==> src/rtl/pdm_playback_unit.sv <==
// PCM-to-PDM playback path: one-entry sample buffer feeding a first-order
// sigma-delta modulator with zero-order-hold interpolation and a programmable PDM clock.
module pdm_playback_unit #(
    parameter int DATA_WIDTH    = 16,
    parameter int DIVISOR_WIDTH = 7,
    parameter int FACTOR_WIDTH  = 8
) (
    input  logic                     clk_i,
    input  logic                     rst_i,
    input  logic                     enable_i,
    input  logic [DIVISOR_WIDTH-1:0] clock_divisor_i,
    input  logic [FACTOR_WIDTH-1:0]  oversampling_factor_i,
    input  logic [DATA_WIDTH-1:0]    sample_i,
    input  logic                     sample_valid_i,
    output logic                     sample_ready_o,
    output logic                     pdm_clk_o,
    output logic                     pdm_data_o,
    output logic                     underrun_o,
    output logic                     idle_o
);

    typedef enum logic [0:0] {
        ST_IDLE = 1'b0,
        ST_RUN  = 1'b1
    } state_e;

    state_e                   state_q, state_d;
    logic [DIVISOR_WIDTH-1:0] div_cnt_q, div_cnt_d;
    logic [FACTOR_WIDTH-1:0]  bit_cnt_q, bit_cnt_d;
    logic [DATA_WIDTH-1:0]    acc_q, acc_d;
    logic [DATA_WIDTH-1:0]    cur_q, cur_d;
    logic [DATA_WIDTH-1:0]    buf_q, buf_d;
    logic                     full_q, full_d;
    logic                     pdm_clk_q, pdm_clk_d;
    logic                     pdm_data_q, pdm_data_d;
    logic                     underrun_q, underrun_d;

    logic                     xfer_s;
    logic                     step_s;
    logic                     load_s;
    logic [DATA_WIDTH-1:0]    operand_s;
    logic [DATA_WIDTH-1:0]    offset_s;
    logic [DATA_WIDTH:0]      sum_s;

    // Next-state logic: divider, step scheduling, modulator update and input buffer.
    always_comb begin
        state_d    = state_q;
        div_cnt_d  = div_cnt_q;
        bit_cnt_d  = bit_cnt_q;
        acc_d      = acc_q;
        cur_d      = cur_q;
        pdm_clk_d  = pdm_clk_q;
        pdm_data_d = pdm_data_q;
        underrun_d = 1'b0;
        step_s     = 1'b0;
        load_s     = 1'b0;
        xfer_s     = sample_valid_i && !full_q;

        case (state_q)
            ST_IDLE: begin
                div_cnt_d  = {DIVISOR_WIDTH{1'b0}};
                bit_cnt_d  = {FACTOR_WIDTH{1'b0}};
                acc_d      = {DATA_WIDTH{1'b0}};
                cur_d      = {DATA_WIDTH{1'b0}};
                pdm_clk_d  = 1'b0;
                pdm_data_d = 1'b0;
                if (enable_i) begin
                    state_d = ST_RUN;
                    step_s  = 1'b1;
                    load_s  = 1'b1;
                end else begin
                    state_d = ST_IDLE;
                end
            end
            ST_RUN: begin
                if (!enable_i) begin
                    state_d    = ST_IDLE;
                    div_cnt_d  = {DIVISOR_WIDTH{1'b0}};
                    bit_cnt_d  = {FACTOR_WIDTH{1'b0}};
                    acc_d      = {DATA_WIDTH{1'b0}};
                    cur_d      = {DATA_WIDTH{1'b0}};
                    pdm_clk_d  = 1'b0;
                    pdm_data_d = 1'b0;
                end else if (div_cnt_q >= clock_divisor_i) begin
                    // Falling PDM clock edge is the modulator step.
                    div_cnt_d = {DIVISOR_WIDTH{1'b0}};
                    pdm_clk_d = !pdm_clk_q;
                    step_s    = pdm_clk_q;
                    load_s    = pdm_clk_q && (bit_cnt_q >= oversampling_factor_i);
                end else begin
                    div_cnt_d = div_cnt_q + DIVISOR_WIDTH'(1);
                end
            end
            default: begin
                state_d = ST_IDLE;
            end
        endcase

        if (load_s) begin
            operand_s = full_q ? buf_q : {DATA_WIDTH{1'b0}};
        end else begin
            operand_s = cur_q;
        end
        offset_s = {~operand_s[DATA_WIDTH-1], operand_s[DATA_WIDTH-2:0]};
        sum_s    = {1'b0, acc_q} + {1'b0, offset_s};

        if (step_s) begin
            pdm_data_d = sum_s[DATA_WIDTH];
            acc_d      = sum_s[DATA_WIDTH-1:0];
            if (load_s) begin
                cur_d      = operand_s;
                bit_cnt_d  = {FACTOR_WIDTH{1'b0}};
                underrun_d = !full_q;
            end else begin
                bit_cnt_d  = bit_cnt_q + FACTOR_WIDTH'(1);
            end
        end else begin
            underrun_d = 1'b0;
        end

        // An empty-buffer load may coincide with a transfer; the new sample waits for the next load.
        full_d = (full_q && !load_s) || xfer_s;
        if (xfer_s) begin
            buf_d = sample_i;
        end else begin
            buf_d = buf_q;
        end
    end

    // State and output registers with synchronous reset.
    always_ff @(posedge clk_i) begin
        if (rst_i) begin
            state_q    <= ST_IDLE;
            div_cnt_q  <= {DIVISOR_WIDTH{1'b0}};
            bit_cnt_q  <= {FACTOR_WIDTH{1'b0}};
            acc_q      <= {DATA_WIDTH{1'b0}};
            cur_q      <= {DATA_WIDTH{1'b0}};
            buf_q      <= {DATA_WIDTH{1'b0}};
            full_q     <= 1'b0;
            pdm_clk_q  <= 1'b0;
            pdm_data_q <= 1'b0;
            underrun_q <= 1'b0;
        end else begin
            state_q    <= state_d;
            div_cnt_q  <= div_cnt_d;
            bit_cnt_q  <= bit_cnt_d;
            acc_q      <= acc_d;
            cur_q      <= cur_d;
            buf_q      <= buf_d;
            full_q     <= full_d;
            pdm_clk_q  <= pdm_clk_d;
            pdm_data_q <= pdm_data_d;
            underrun_q <= underrun_d;
        end
    end

    assign sample_ready_o = !full_q;
    assign pdm_clk_o      = pdm_clk_q;
    assign pdm_data_o     = pdm_data_q;
    assign underrun_o     = underrun_q;
    assign idle_o         = (state_q == ST_IDLE);

endmodule

==> config.mk <==
export PLATFORM = asap7
export DESIGN_NAME = pdm_playback_unit
export DESIGN_NICKNAME = d
export VERILOG_FILES = /design/src/rtl/pdm_playback_unit.sv
export SDC_FILE = /design/constraint.sdc
export NUM_CORES = 1
export LEC_CHECK = 0
export BUFFER_PORTS_ARGS = -buffer_cell BUFx2_ASAP7_75t_R
export CORE_MARGIN = 1.5
export CORE_UTILIZATION = 50
export CORNER = WC
export CTS_CLUSTER_DIAMETER = 50
export DETAILED_ROUTE_END_ITERATION = 6
export PLACE_DENSITY = 0.7
export SKIP_LAST_GASP = 1
export SLEW_MARGIN = 10
export SYNTH_ARGS = -nofsm -noshare
export SYNTH_HDL_FRONTEND = slang
export SYNTH_SLANG_ARGS = --single-unit
==> constraint.sdc <==
# times in ps, capacitances in fF
create_clock -name clk_i -period 1230 [get_ports clk_i]
set_input_delay 246 -clock clk_i [delete_from_list [all_inputs] [get_ports clk_i]]
set_output_delay 246 -clock clk_i [all_outputs]
set_load 1 [all_outputs]
# == Word level (Yosys, flattened, before mapping) ==
# Cells that the tools add are included.
# word_totals
regBits,68
out_inout_bits,5
# classes
n_addsub,3
magnitude_cmp,2
n_eq_ne,2
muxes,29
bitwise_logic,4
n_reduce_logical,8
# op_table
operator,n
2-to-1 mux 16 bit,7
one-hot mux 16 bit (2 select lines),2
2-to-1 mux 8 bit,3
adder 16 x 16 -> 17 bit,1
one-hot mux 8 bit (2 select lines),1
2-to-1 mux 7 bit,2
one-hot mux 7 bit (2 select lines),1
2-to-1 mux 1 bit,9
adder 8 x 1 -> 8 bit (second input constant),1
>= comparator 8 bit,1
one-hot mux 1 bit (2 select lines),4
adder 7 x 1 -> 7 bit (second input constant),1
>= comparator 7 bit,1
inequality test 3 x 2 -> 1 bit (second input constant),2
inverter 1 bit,4
logical AND 1 bit,3
logical NOT 1 bit,3
OR reduction 3 bit,1
logical OR 1 bit,1

# == Logic depth before layout (Yosys ltp) ==
# Gate-level depths: netlist (run 1).
# logic_depth
word_depth,9
ltp_mapped,19
depth_no_buf,17

# == Least setup slack after synthesis (run 1) ==
# OpenSTA, ideal clock, no wires.
# synth_timing
kind,input-to-reg
startpoint,input port clock_divisor_i[2]
endpoint,"register pdm_data_q, in the netlist pdm_data_o"
arrival_ps,1014.2
required_ps,1202.4
setup_slack_ps,188.3
cell_stages,19
path_buffers,2
cell_sequence,OA211x2 OAI22x1 AND4x1 AOI22x1 OR3x1 BUFx6f OA22x2 INVx1 FAx1 NOR2x1 OA31x2 MAJx2 AO31x2 AND4x1 NOR2x1 OAI21x1 AND3x1 OA211x2 BUFx2
# synth_via
elab_chain_cells,8
word_cells_on_any_way,12
# synth_lines
element,line,text
start: declaration,11,"input logic [DIVISOR_WIDTH-1:0] clock_divisor_i,"
>= comparator 7 bit (*),84,end else if (div_cnt_q >= clock_divisor_i) begin
2-to-1 mux 1 bit,84,
2-to-1 mux 1 bit,76,if (!enable_i) begin
one-hot mux 1 bit (2 select lines),59,case (state_q)
2-to-1 mux 16 bit,99,if (load_s) begin
inverter 1 bit,104,"offset_s = {~operand_s[DATA_WIDTH-1], operand_s[DATA_WIDTH-2:0]};"
adder 16 x 16 -> 17 bit,105,"sum_s = {1'b0, acc_q} + {1'b0, offset_s};"
2-to-1 mux 1 bit,107,if (step_s) begin
end signal: assignment,152,pdm_data_q <= pdm_data_d;
end: declaration,35,"logic pdm_data_q, pdm_data_d;"
# Every way passes the cells marked *; elsewhere a longest branch is shown, timed or not.
# A chain may end at the register's enable or synchronous reset.

# == Worst setup path after layout (run 1) ==
# layout_timing
startpoint,input port oversampling_factor_i[7]
endpoint,register acc_q[10]
# layout_via
elab_chain_cells,8
# layout_lines
element,line,text
start: declaration,12,"input logic [FACTOR_WIDTH-1:0] oversampling_factor_i,"
>= comparator 8 bit,89,load_s = pdm_clk_q && (bit_cnt_q >= oversampling_factor_i);
logical AND 1 bit,89,
2-to-1 mux 1 bit,84,
2-to-1 mux 1 bit,76,
one-hot mux 1 bit (2 select lines),59,
2-to-1 mux 16 bit,99,
adder 16 x 16 -> 17 bit,105,
2-to-1 mux 16 bit,107,
end signal: assignment,136,acc_q <= {DATA_WIDTH{1'b0}};
end: declaration,30,"logic [DATA_WIDTH-1:0] acc_q, acc_d;"
# Every way passes these cells.

==> results.yml, run 1 <==
synthesis:
  ys_async_sr_fraction_pct: 0
  syn-cell-area_um2: 63.1
  netlist_instances: 486
  synth-compound-area-share_pct: 24.4
  synth_cell_types: 37
  yosys.area_share.xor_xnor_pct: 8.91
  yosysSeqAreaShare_pct: 31.4
  yosys_warnings: 1
  synthSimpleGateAreaFrac_pct: 25.2
  synth.avg_cell_area_um2: 0.130
  synthAdderAreaFrac_pct: 3.44
  synth_seq_cells: 68
  syn-num-nets: 522
  synth_comb_area_leader: "simple AND/OR/NAND/NOR gates"
  synth-main-ff-cell: "DFFHQNx1"
critical_path:
  endpoint: "acc_q[10]"
  rr_endpoint: "acc_q[10]"
  reg2reg_depth: 17
  worstSetupPathType: "input port to register"
  reg2reg_slack_ps: 288
  cp.required_ps: 1303
  startpoint_type: "input port"
  cp.arrival_ps: 1070
  r2r_start: "bit_cnt_q[5]"
  cp-startpoint: "oversampling_factor_i[7]"
  crit_fanout: 16
  end_kind: "register"
cells_and_area:
  final_nets: 538
  syn_to_final_growth_pct: 8.01
  final_core_util_pct: 55.1
  antenna_cells: 0
  drive_above_1_share_pct: 44.1
timing:
  setup_viol: 0
  finalCritPeriodShare_pct: 81.0
  hold_viol: 0
  final_max_slew_viol_count: 0
  fin_worst_skew_ps: 6.47
  rsz0062_at_grt: "no"
  finalCriticalPeriod_ps: 997
  relSlewSlack_pct: 32.0
  max_freq_mhz: 1000
  tns_ps: 0
  worst_pin_slew_ps: 218
placed_design:
  port_buffers: 39
  routabilityCongestion: 0.533
  dpl.hpwl_um: 838
routing:
  wl_m4_um: 75
  avgRoutedWirePerCell_um: 1.94
  dr.first_iter.drc_count: 97
  wl_m3_um: 547
  finalWirelength_um: 1140
  num_vias: 4295
  wl_m2_um: 479
  drt_first_pass_iters: 3
  drt.antenna.violating_nets: 0
  drc: 0
  avgViaCountPerCell: 7.30
cts:
  clock-sinks: 68
  cts_setup_buffers: 0
  cts_buffers: 9
  max-clock-path-buffers: 2
  cts_max_level: 3
  post_cts_resized: 0
  cts-root-buf: "BUFx4"
  hold_buffers: 0
  clk_pin_slew_ps: 35
  clk_latency_ps: 95
  tritoncts: "done"
global_routing:
  grt_max_degree: 45
  track_usage_pct: 7.31
  grt_pass1_wl_um: 1880
  grt_pass1_vias: 4058
  overflow: 0
floorplan:
  start_util_pct: 51.0
  rows: 41
  die_w_um: 14.2
  die-area_um2: 203
  core_area_um2: 124
  die_h_um: 14.2
  ios: 40
power:
  fin_total_pwr_uw: 117
  ir_drop_v: 0.000983
  powerDensity_mw_per_mm2: 1710
  p_leak_uw: 0.884
flow_run:
  drv_cap: 0
hold_path:
  hold_path_class: "register to register"
outcome:
  status: "finished, final reports clean"
[registers in the layout, indices dropped and copies added, names as in the netlist]
| name | count |
|---|---|
| acc_q | 16 |
| buf_q | 16 |
| cur_q | 16 |
| bit_cnt_q | 8 |
| div_cnt_q | 7 |
| full_q | 1 |
| pdm_clk_o | 1 |
| pdm_data_o | 1 |
| state_q | 1 |
| underrun_o | 1 |
[synth_stat cells, drive strengths merged, types with 3 or more instances]
master  number  area, um^2
OR3         27        2.36
OA21        18        1.84
OAI22       20        2.92
OR2         15        1.31
XNOR2       20        3.21
AND4         8       0.816
INV         27        1.18
AO221        3       0.437
MAJ         15        1.97
AO21        16        1.40
BUF         40        3.03
OA22        10        1.46
NAND2       38        3.32
OA211       23        2.68
XOR2        15        2.42
DFFHQN      68        19.8
OR4          6       0.612
OAI21       16        1.87
AND3        20        1.75
NOR2        19        1.66
AOI22        4       0.583
AND2        40        3.50
[per-layer routing]
layer,up-vias,share of wire [%],track usage (%)
M1,1724,-,-
M2,2371,42,16.5
M3,162,48,14.1
M4,38,6.6,2.46
M5,0,3.6,2.78
M6,0,0,0
M7,-,0,0
[how the worst min path moves through the flow]
stage | from | endpoint | slack, ps | cells after the start
4_1_cts | acc_q[13] | acc_q[13] | 92 | 1
5_1_grt | acc_q[13] | acc_q[13] | 96 | 1
3_3_place_gp | acc_q[13] | acc_q[13] | 91 | 1
3_5_place_dp | acc_q[13] | acc_q[13] | 91 | 1
6_report | acc_q[13] | acc_q[13] | 91 | 1
2_1_floorplan | acc_q[13] | acc_q[13] | 85 | 1
[metrics by stage]
step                hold slack (ps)  setup slack, ps  cells  instance area [um^2]
floorplan                      85.2              188    486                  63.1
global placement               91.1              152    573                  65.8
detailed placement             91.0              139    573                  65.8
CTS                            92.2              243    588                  68.2
global route                   96.0              211    588                  68.2
finish                         90.8              233    588                  68.2
[report_power, final]
part           leakage [uW]  internal (uW)  switching (uW)  total [uW]
combinational         0.660           5.81            6.40        12.9
clock                0.0467           29.2            19.6        48.8
sequential            0.177           53.0            1.64        54.8
[critical path, stage by stage]
cell,delay [ps]
BUFx2,28
OA22x2,37
AND3x1,37
AND4x1,55
AO221x1,87
AND2x2,89
OA22x2,58
INVx1,21
FAx1,67
NOR2x1,34
OA31x2,41
MAJx2,50
AO31x2,34
AND4x1,33
NOR2x1,29
XOR2x2,43
AND4x1,47
OR3x1,27
[cell type report]
class	count	area, um^2
clock buffer	13	2.20
clock inverter	2	0.204
fill	651	55.5
inverter	27	1.20
multi-input combinational	351	39.1
sequential	68	19.8
tap	82	2.39
timing repair buffer	45	3.28
[cells by family (layout without fill, tap and decap cells)]
kind of cell    Yosys count  count (layout)
flops                    68              68
fa+ha+maj                16              16
buf+inv                  67              87
simple gates            177             177
compound gates          123             123
xor+xnor                 35              35
[cells in the final DEF (no fill, tap or decap), types with 9 or more instances in the layout]
cell type / Yosys / final
XOR2x2: 14 / 14
XNOR2x2: 20 / 20
OA22x2: 10 / 10
DFFHQNx1: 68 / 68
OA21x2: 18 / 18
MAJx2: 15 / 15
OAI21x1: 16 / 16
AND3x1: 20 / 20
BUFx4: 0 / 9
AO21x1: 16 / 16
OR3x1: 27 / 27
NOR2x1: 19 / 19
AND2x2: 40 / 40
BUFx2: 36 / 45
OA211x2: 23 / 23
NAND2x1: 38 / 38
OAI22x1: 20 / 20
INVx1: 27 / 26
OR2x2: 15 / 15
No activity file was read; power rests on OpenSTA's default activity.
==> run 2, diff against run 1 <==
- PLACE_DENSITY: 0.7 -> 0.73
- clock period: 1230 -> 900 ps (I/O delays scaled with it)
==> run 2 against run 1 <==
Critical path depth is 1 lower. Register-to-register slack worse by 240 ps. Clock skew is 0.68 ps higher.
==> results.yml, run 2 (synthesis results as in run 1) <==
critical_path:
  crit_fanout: 6
  cp.required_ps: 976
  worstSetupPathType: "register to register"
  startpoint_type: "register"
  cp.arrival_ps: 927
  end_kind: "register"
outcome:
  status: "finished, final reports clean"
floorplan:
  core_area_um2: 124
  die_h_um: 14.2
  die-area_um2: 203
  rows: 41
  ios: 40
  start_util_pct: 51.0
  die_w_um: 14.2
cells_and_area:
  layout_common_cells: "BUFx2 (75), DFFHQNx1 (68), AND2x2 (40)"
  drive_above_1_share_pct: 48.2
  final_cell_area_um2: 71.6
  antenna_cells: 0
  mostFrequentLayoutCell: "BUFx2"
  fillers: 624
  multi_input_area_um2: 39.1
  final_nets: 575
  final_cells: 626
  syn_to_final_growth_pct: 13.3
  reg_top3: "acc_q: 16 flops, buf_q: 16 flops, cur_q: 16 flops"
  regArea_um2: 19.8
global_routing:
  grt_pass1_wl_um: 1890
  m3_usage_pct: 15.4
  use_m2_pct: 14.5
  grt_pass1_vias: 4329
  grt_max_degree: 45
  track_usage_pct: 7.17
  grt-busiest-layer: "M3"
  overflow: 0
  use_m4_pct: 2.70
routing:
  finalWirelength_um: 1170
  dr.first_iter.drc_count: 70
  avgViaCountPerCell: 7.16
  avgRoutedWirePerCell_um: 1.86
  drc: 0
  num_vias: 4485
  drt.antenna.violating_nets: 0
  drt_first_pass_iters: 4
power:
  p_leak_uw: 0.957
  fin_total_pwr_uw: 162
  ir_drop_v: 0.00202
  powerDensity_mw_per_mm2: 2270
placed_design:
  pre_cts_ws_ps: -34.3
  dp_cells: 610
  dpl_cell_area_um2: 68.8
  routabilityCongestion: 0.520
  port_buffers: 39
  dpl.hpwl_um: 893
cts:
  post_cts_resized: 0
  cts_max_level: 3
  clk_pin_slew_ps: 38
  tritoncts: "done"
  clk_latency_ps: 95
  cts-root-buf: "BUFx4"
  max-clock-path-buffers: 2
  hold_buffers: 0
  cts_setup_buffers: 0
  clock-sinks: 68
  cts_buffers: 9
timing:
  relSlewSlack_pct: 20.2
  finalCritPeriodShare_pct: 94.5
  layout_setup_ws_ps: 49.1
  rsz0062_at_grt: "no"
  whs_ps: 89.7
  worst_pin_slew_ps: 255
  hold_viol: 0
  finalCriticalPeriod_ps: 851
  final_max_slew_viol_count: 0
  max_freq_mhz: 1180
  fin_worst_skew_ps: 7.15
  setup_viol: 0
flow_run:
  drv_cap: 0
hold_path:
  hold_path_class: "register to register"
[run 2: changes by cell type in the layout (fill, tap and decap cells not counted), sizes merged]
cell / change
BUF: +37
CKINVDC: +1
[run 2: worst max-delay path, stage by stage (launching register included)]
cell and delay [ps]:
DFFHQNx1 117, XOR2x1 47, AND3x1 40, AND4x1 52, AOI221x1 36, OR4x1 72, AO21x1 39, INVx1 24
FAx1 48, NOR2x1 27, OA31x2 46, MAJx2 40, AO31x2 35, AND4x1 52, NOR2x1 28, XOR2x2 56
AND4x1 46, OR3x1 26
[run 2: worst paths after layout]
path              depth (start not counted)  slack, ps   endpoint          from
setup / recovery                         17         49  acc_q[10]  bit_cnt_q[5]
hold / removal                            1         90  acc_q[13]     acc_q[13]
setup reg to reg                         17         49  acc_q[10]  bit_cnt_q[5]
hold reg to reg                           1         90  acc_q[13]     acc_q[13]
[run 2: through the flow]
stage               setup TNS (ps)  utilization (%)
floorplan                     -124                -
global placement             -65.5             55.6
detailed placement            -131             55.6
CTS                              0             57.8
global route                     0             57.8
finish                           0             57.8
[run 2: power by group]
part,leakage (uW),switching [uW],internal [uW]
Combinational,0.731,8.92,8.71
Clock,0.0486,28.6,40.5
Sequential,0.177,2.21,72.3
[run 2: per-layer routing]
metal	share of wire, %	routed length (um)
M2	37	426
M3	52	609
M4	7.6	89
M5	3.5	41
M6	0	0
M7	0	0
[run 2: layout make-up]
type | count | area share [%]
clock buffer | 13 | 3.08
clock inverter | 3 | 0.733
inverter | 27 | 1.69
multi-input combinational | 351 | 54.6
sequential | 68 | 27.7
tap | 82 | 3.34
timing repair buffer | 82 | 8.82
==> run 3, diff against run 2 <==
- CORE_MARGIN: 1.5 -> 1
==> run 3 against run 2 <==
Die area decreased by 14%. Setup slack improved by 1.2 ps. Critical endpoint unchanged. Critical path depth unchanged. Via count decreased by 2.2%. Sequential power about the same.
==> results.yml, run 3 (synthesis results as in run 1) <==
cells_and_area:
  final_nets: 572
  syn_to_final_growth_pct: 11.7
  mostFrequentLayoutCell: "BUFx2"
  layout_common_cells: "BUFx2 (74), DFFHQNx1 (68), AND2x2 (40)"
  antenna_cells: 0
  final_cells: 623
  reg_top3: "acc_q: 16 flops, buf_q: 16 flops, cur_q: 16 flops"
  drive_above_1_share_pct: 47.9
hold_path:
  hold_path_class: "register to register"
floorplan:
  ios: 40
  rows: 41
  die-area_um2: 175
  die_w_um: 13.2
  start_util_pct: 51.0
  core_area_um2: 124
  die_h_um: 13.2
cts:
  post_cts_resized: 0
  clock-sinks: 68
  cts_buffers: 9
  max-clock-path-buffers: 2
  cts_max_level: 3
  hold_buffers: 0
  clk_pin_slew_ps: 34
  cts_setup_buffers: 0
  cts-root-buf: "BUFx4"
  clk_latency_ps: 94
  tritoncts: "done"
routing:
  avgViaCountPerCell: 7.04
  avgRoutedWirePerCell_um: 1.85
  drc: 0
  drt_first_pass_iters: 3
  num_vias: 4388
  drt.antenna.violating_nets: 0
  dr.first_iter.drc_count: 68
  finalWirelength_um: 1150
timing:
  tns_ps: 0
  worst_pin_slew_ps: 264
  layout_setup_ws_ps: 50.3
  relSlewSlack_pct: 17.6
  finalCriticalPeriod_ps: 850
  final_max_slew_viol_count: 0
  rsz0062_at_grt: "no"
  setup_viol: 0
  hold_viol: 0
  max_freq_mhz: 1180
  finalCritPeriodShare_pct: 94.4
  fin_worst_skew_ps: 6.24
global_routing:
  overflow: 0
  grt_pass1_wl_um: 1920
  track_usage_pct: 8.32
  grt_max_degree: 45
  grt_pass1_vias: 4295
placed_design:
  port_buffers: 39
  dpl.hpwl_um: 870
  routabilityCongestion: 0.536
  dp_cells: 607
  pre_cts_ws_ps: -38.3
power:
  p_leak_uw: 0.934
  p_int_uw: 111
  seq_power_share_pct: 50.0
  netSwitchingFraction_pct: 25.3
  switchingPower_uw: 37.9
  fin_total_pwr_uw: 149
  clkPwrFrac_pct: 37.7
  ir_drop_v: 0.00223
  combPwrFrac_pct: 12.2
  powerDensity_mw_per_mm2: 2120
critical_path:
  worstSetupPathType: "register to register"
  crit_fanout: 6
  cp_cell_sequence: "OA22x2, AND3x1, AND4x1, AOI221x1, OR4x1, AO21x1, INVx1, FAx1, NOR2x1, OA31x2, MAJx2, AO31x2, AND4x1, NOR2x1, XOR2x2, AND4x1, OR3x1"
  cp.arrival_ps: 925
  cp_slowest_stage_delay_ps: 113
  cp.required_ps: 975
  startpoint_type: "register"
  end_kind: "register"
  crit_top_cell: "AND4x1"
  critPathSlowestCell: "DFFHQNx1"
flow_run:
  drv_cap: 0
outcome:
  status: "finished, final reports clean"
[run 3: stage by stage]
stage	hold slack (ps)	utilization [%]	instance area, um^2
CTS	90.8	57.0	70.5
finish	90.6	57.0	70.5
detailed placement	90.5	55.4	68.5
global route	93.6	57.0	70.5
global placement	88.5	55.4	68.5
floorplan	85.2	-	63.2
[run 3: critical path, delay by kind of cell, from the launching register on]
| kind | cells | cell delay (ps) |
|---|---|---|
| simple gates | 8 | 339 |
| fa+ha+maj | 2 | 88 |
| compound gates | 5 | 210 |
| buf+inv | 1 | 24 |
| xor+xnor | 1 | 56 |
| flops | 1 | 113 |
[run 3: path summary, 6_finish.rpt]
kind | start | endpoint | slack (ps) | depth (start not counted)
max | bit_cnt_q[6] | acc_q[10] | 50 | 17
min | acc_q[13] | acc_q[13] | 91 | 1
max reg2reg | bit_cnt_q[6] | acc_q[10] | 50 | 17
min reg2reg | acc_q[13] | acc_q[13] | 91 | 1
[run 3: final cells by class]
cell class	count	area, um^2
clock buffer	12	1.68
clock inverter	4	0.321
fill	621	53.2
inverter	27	1.21
multi-input combinational	351	39.1
sequential	68	19.8
tap	82	2.39
timing repair buffer	79	5.98
[run 3: power groups by stage]
stage | logic, uW | clock network (uW) | registers, uW
global placement | 18.0 | 0 | 77.6
detailed placement | 18.3 | 0 | 77.6
floorplan | 15.4 | 0 | 77.1
global route | 19.3 | 59.4 | 74.9
CTS | 18.3 | 57.1 | 74.9
finish | 18.3 | 56.4 | 74.8
[run 3: layer usage]
metal  part of all wire (%)  vias to the layer above  global-route usage (%)  wire (um)
M1                        -                     1794                       -          -
M2                       38                     2402                    17.2        434
M3                       52                      161                    17.8        604
M4                      7.1                       31                    3.31         82
M5                      2.6                        0                    2.10         30
M6                        0                        0                       0          0
M7                        0                        -                       0          0
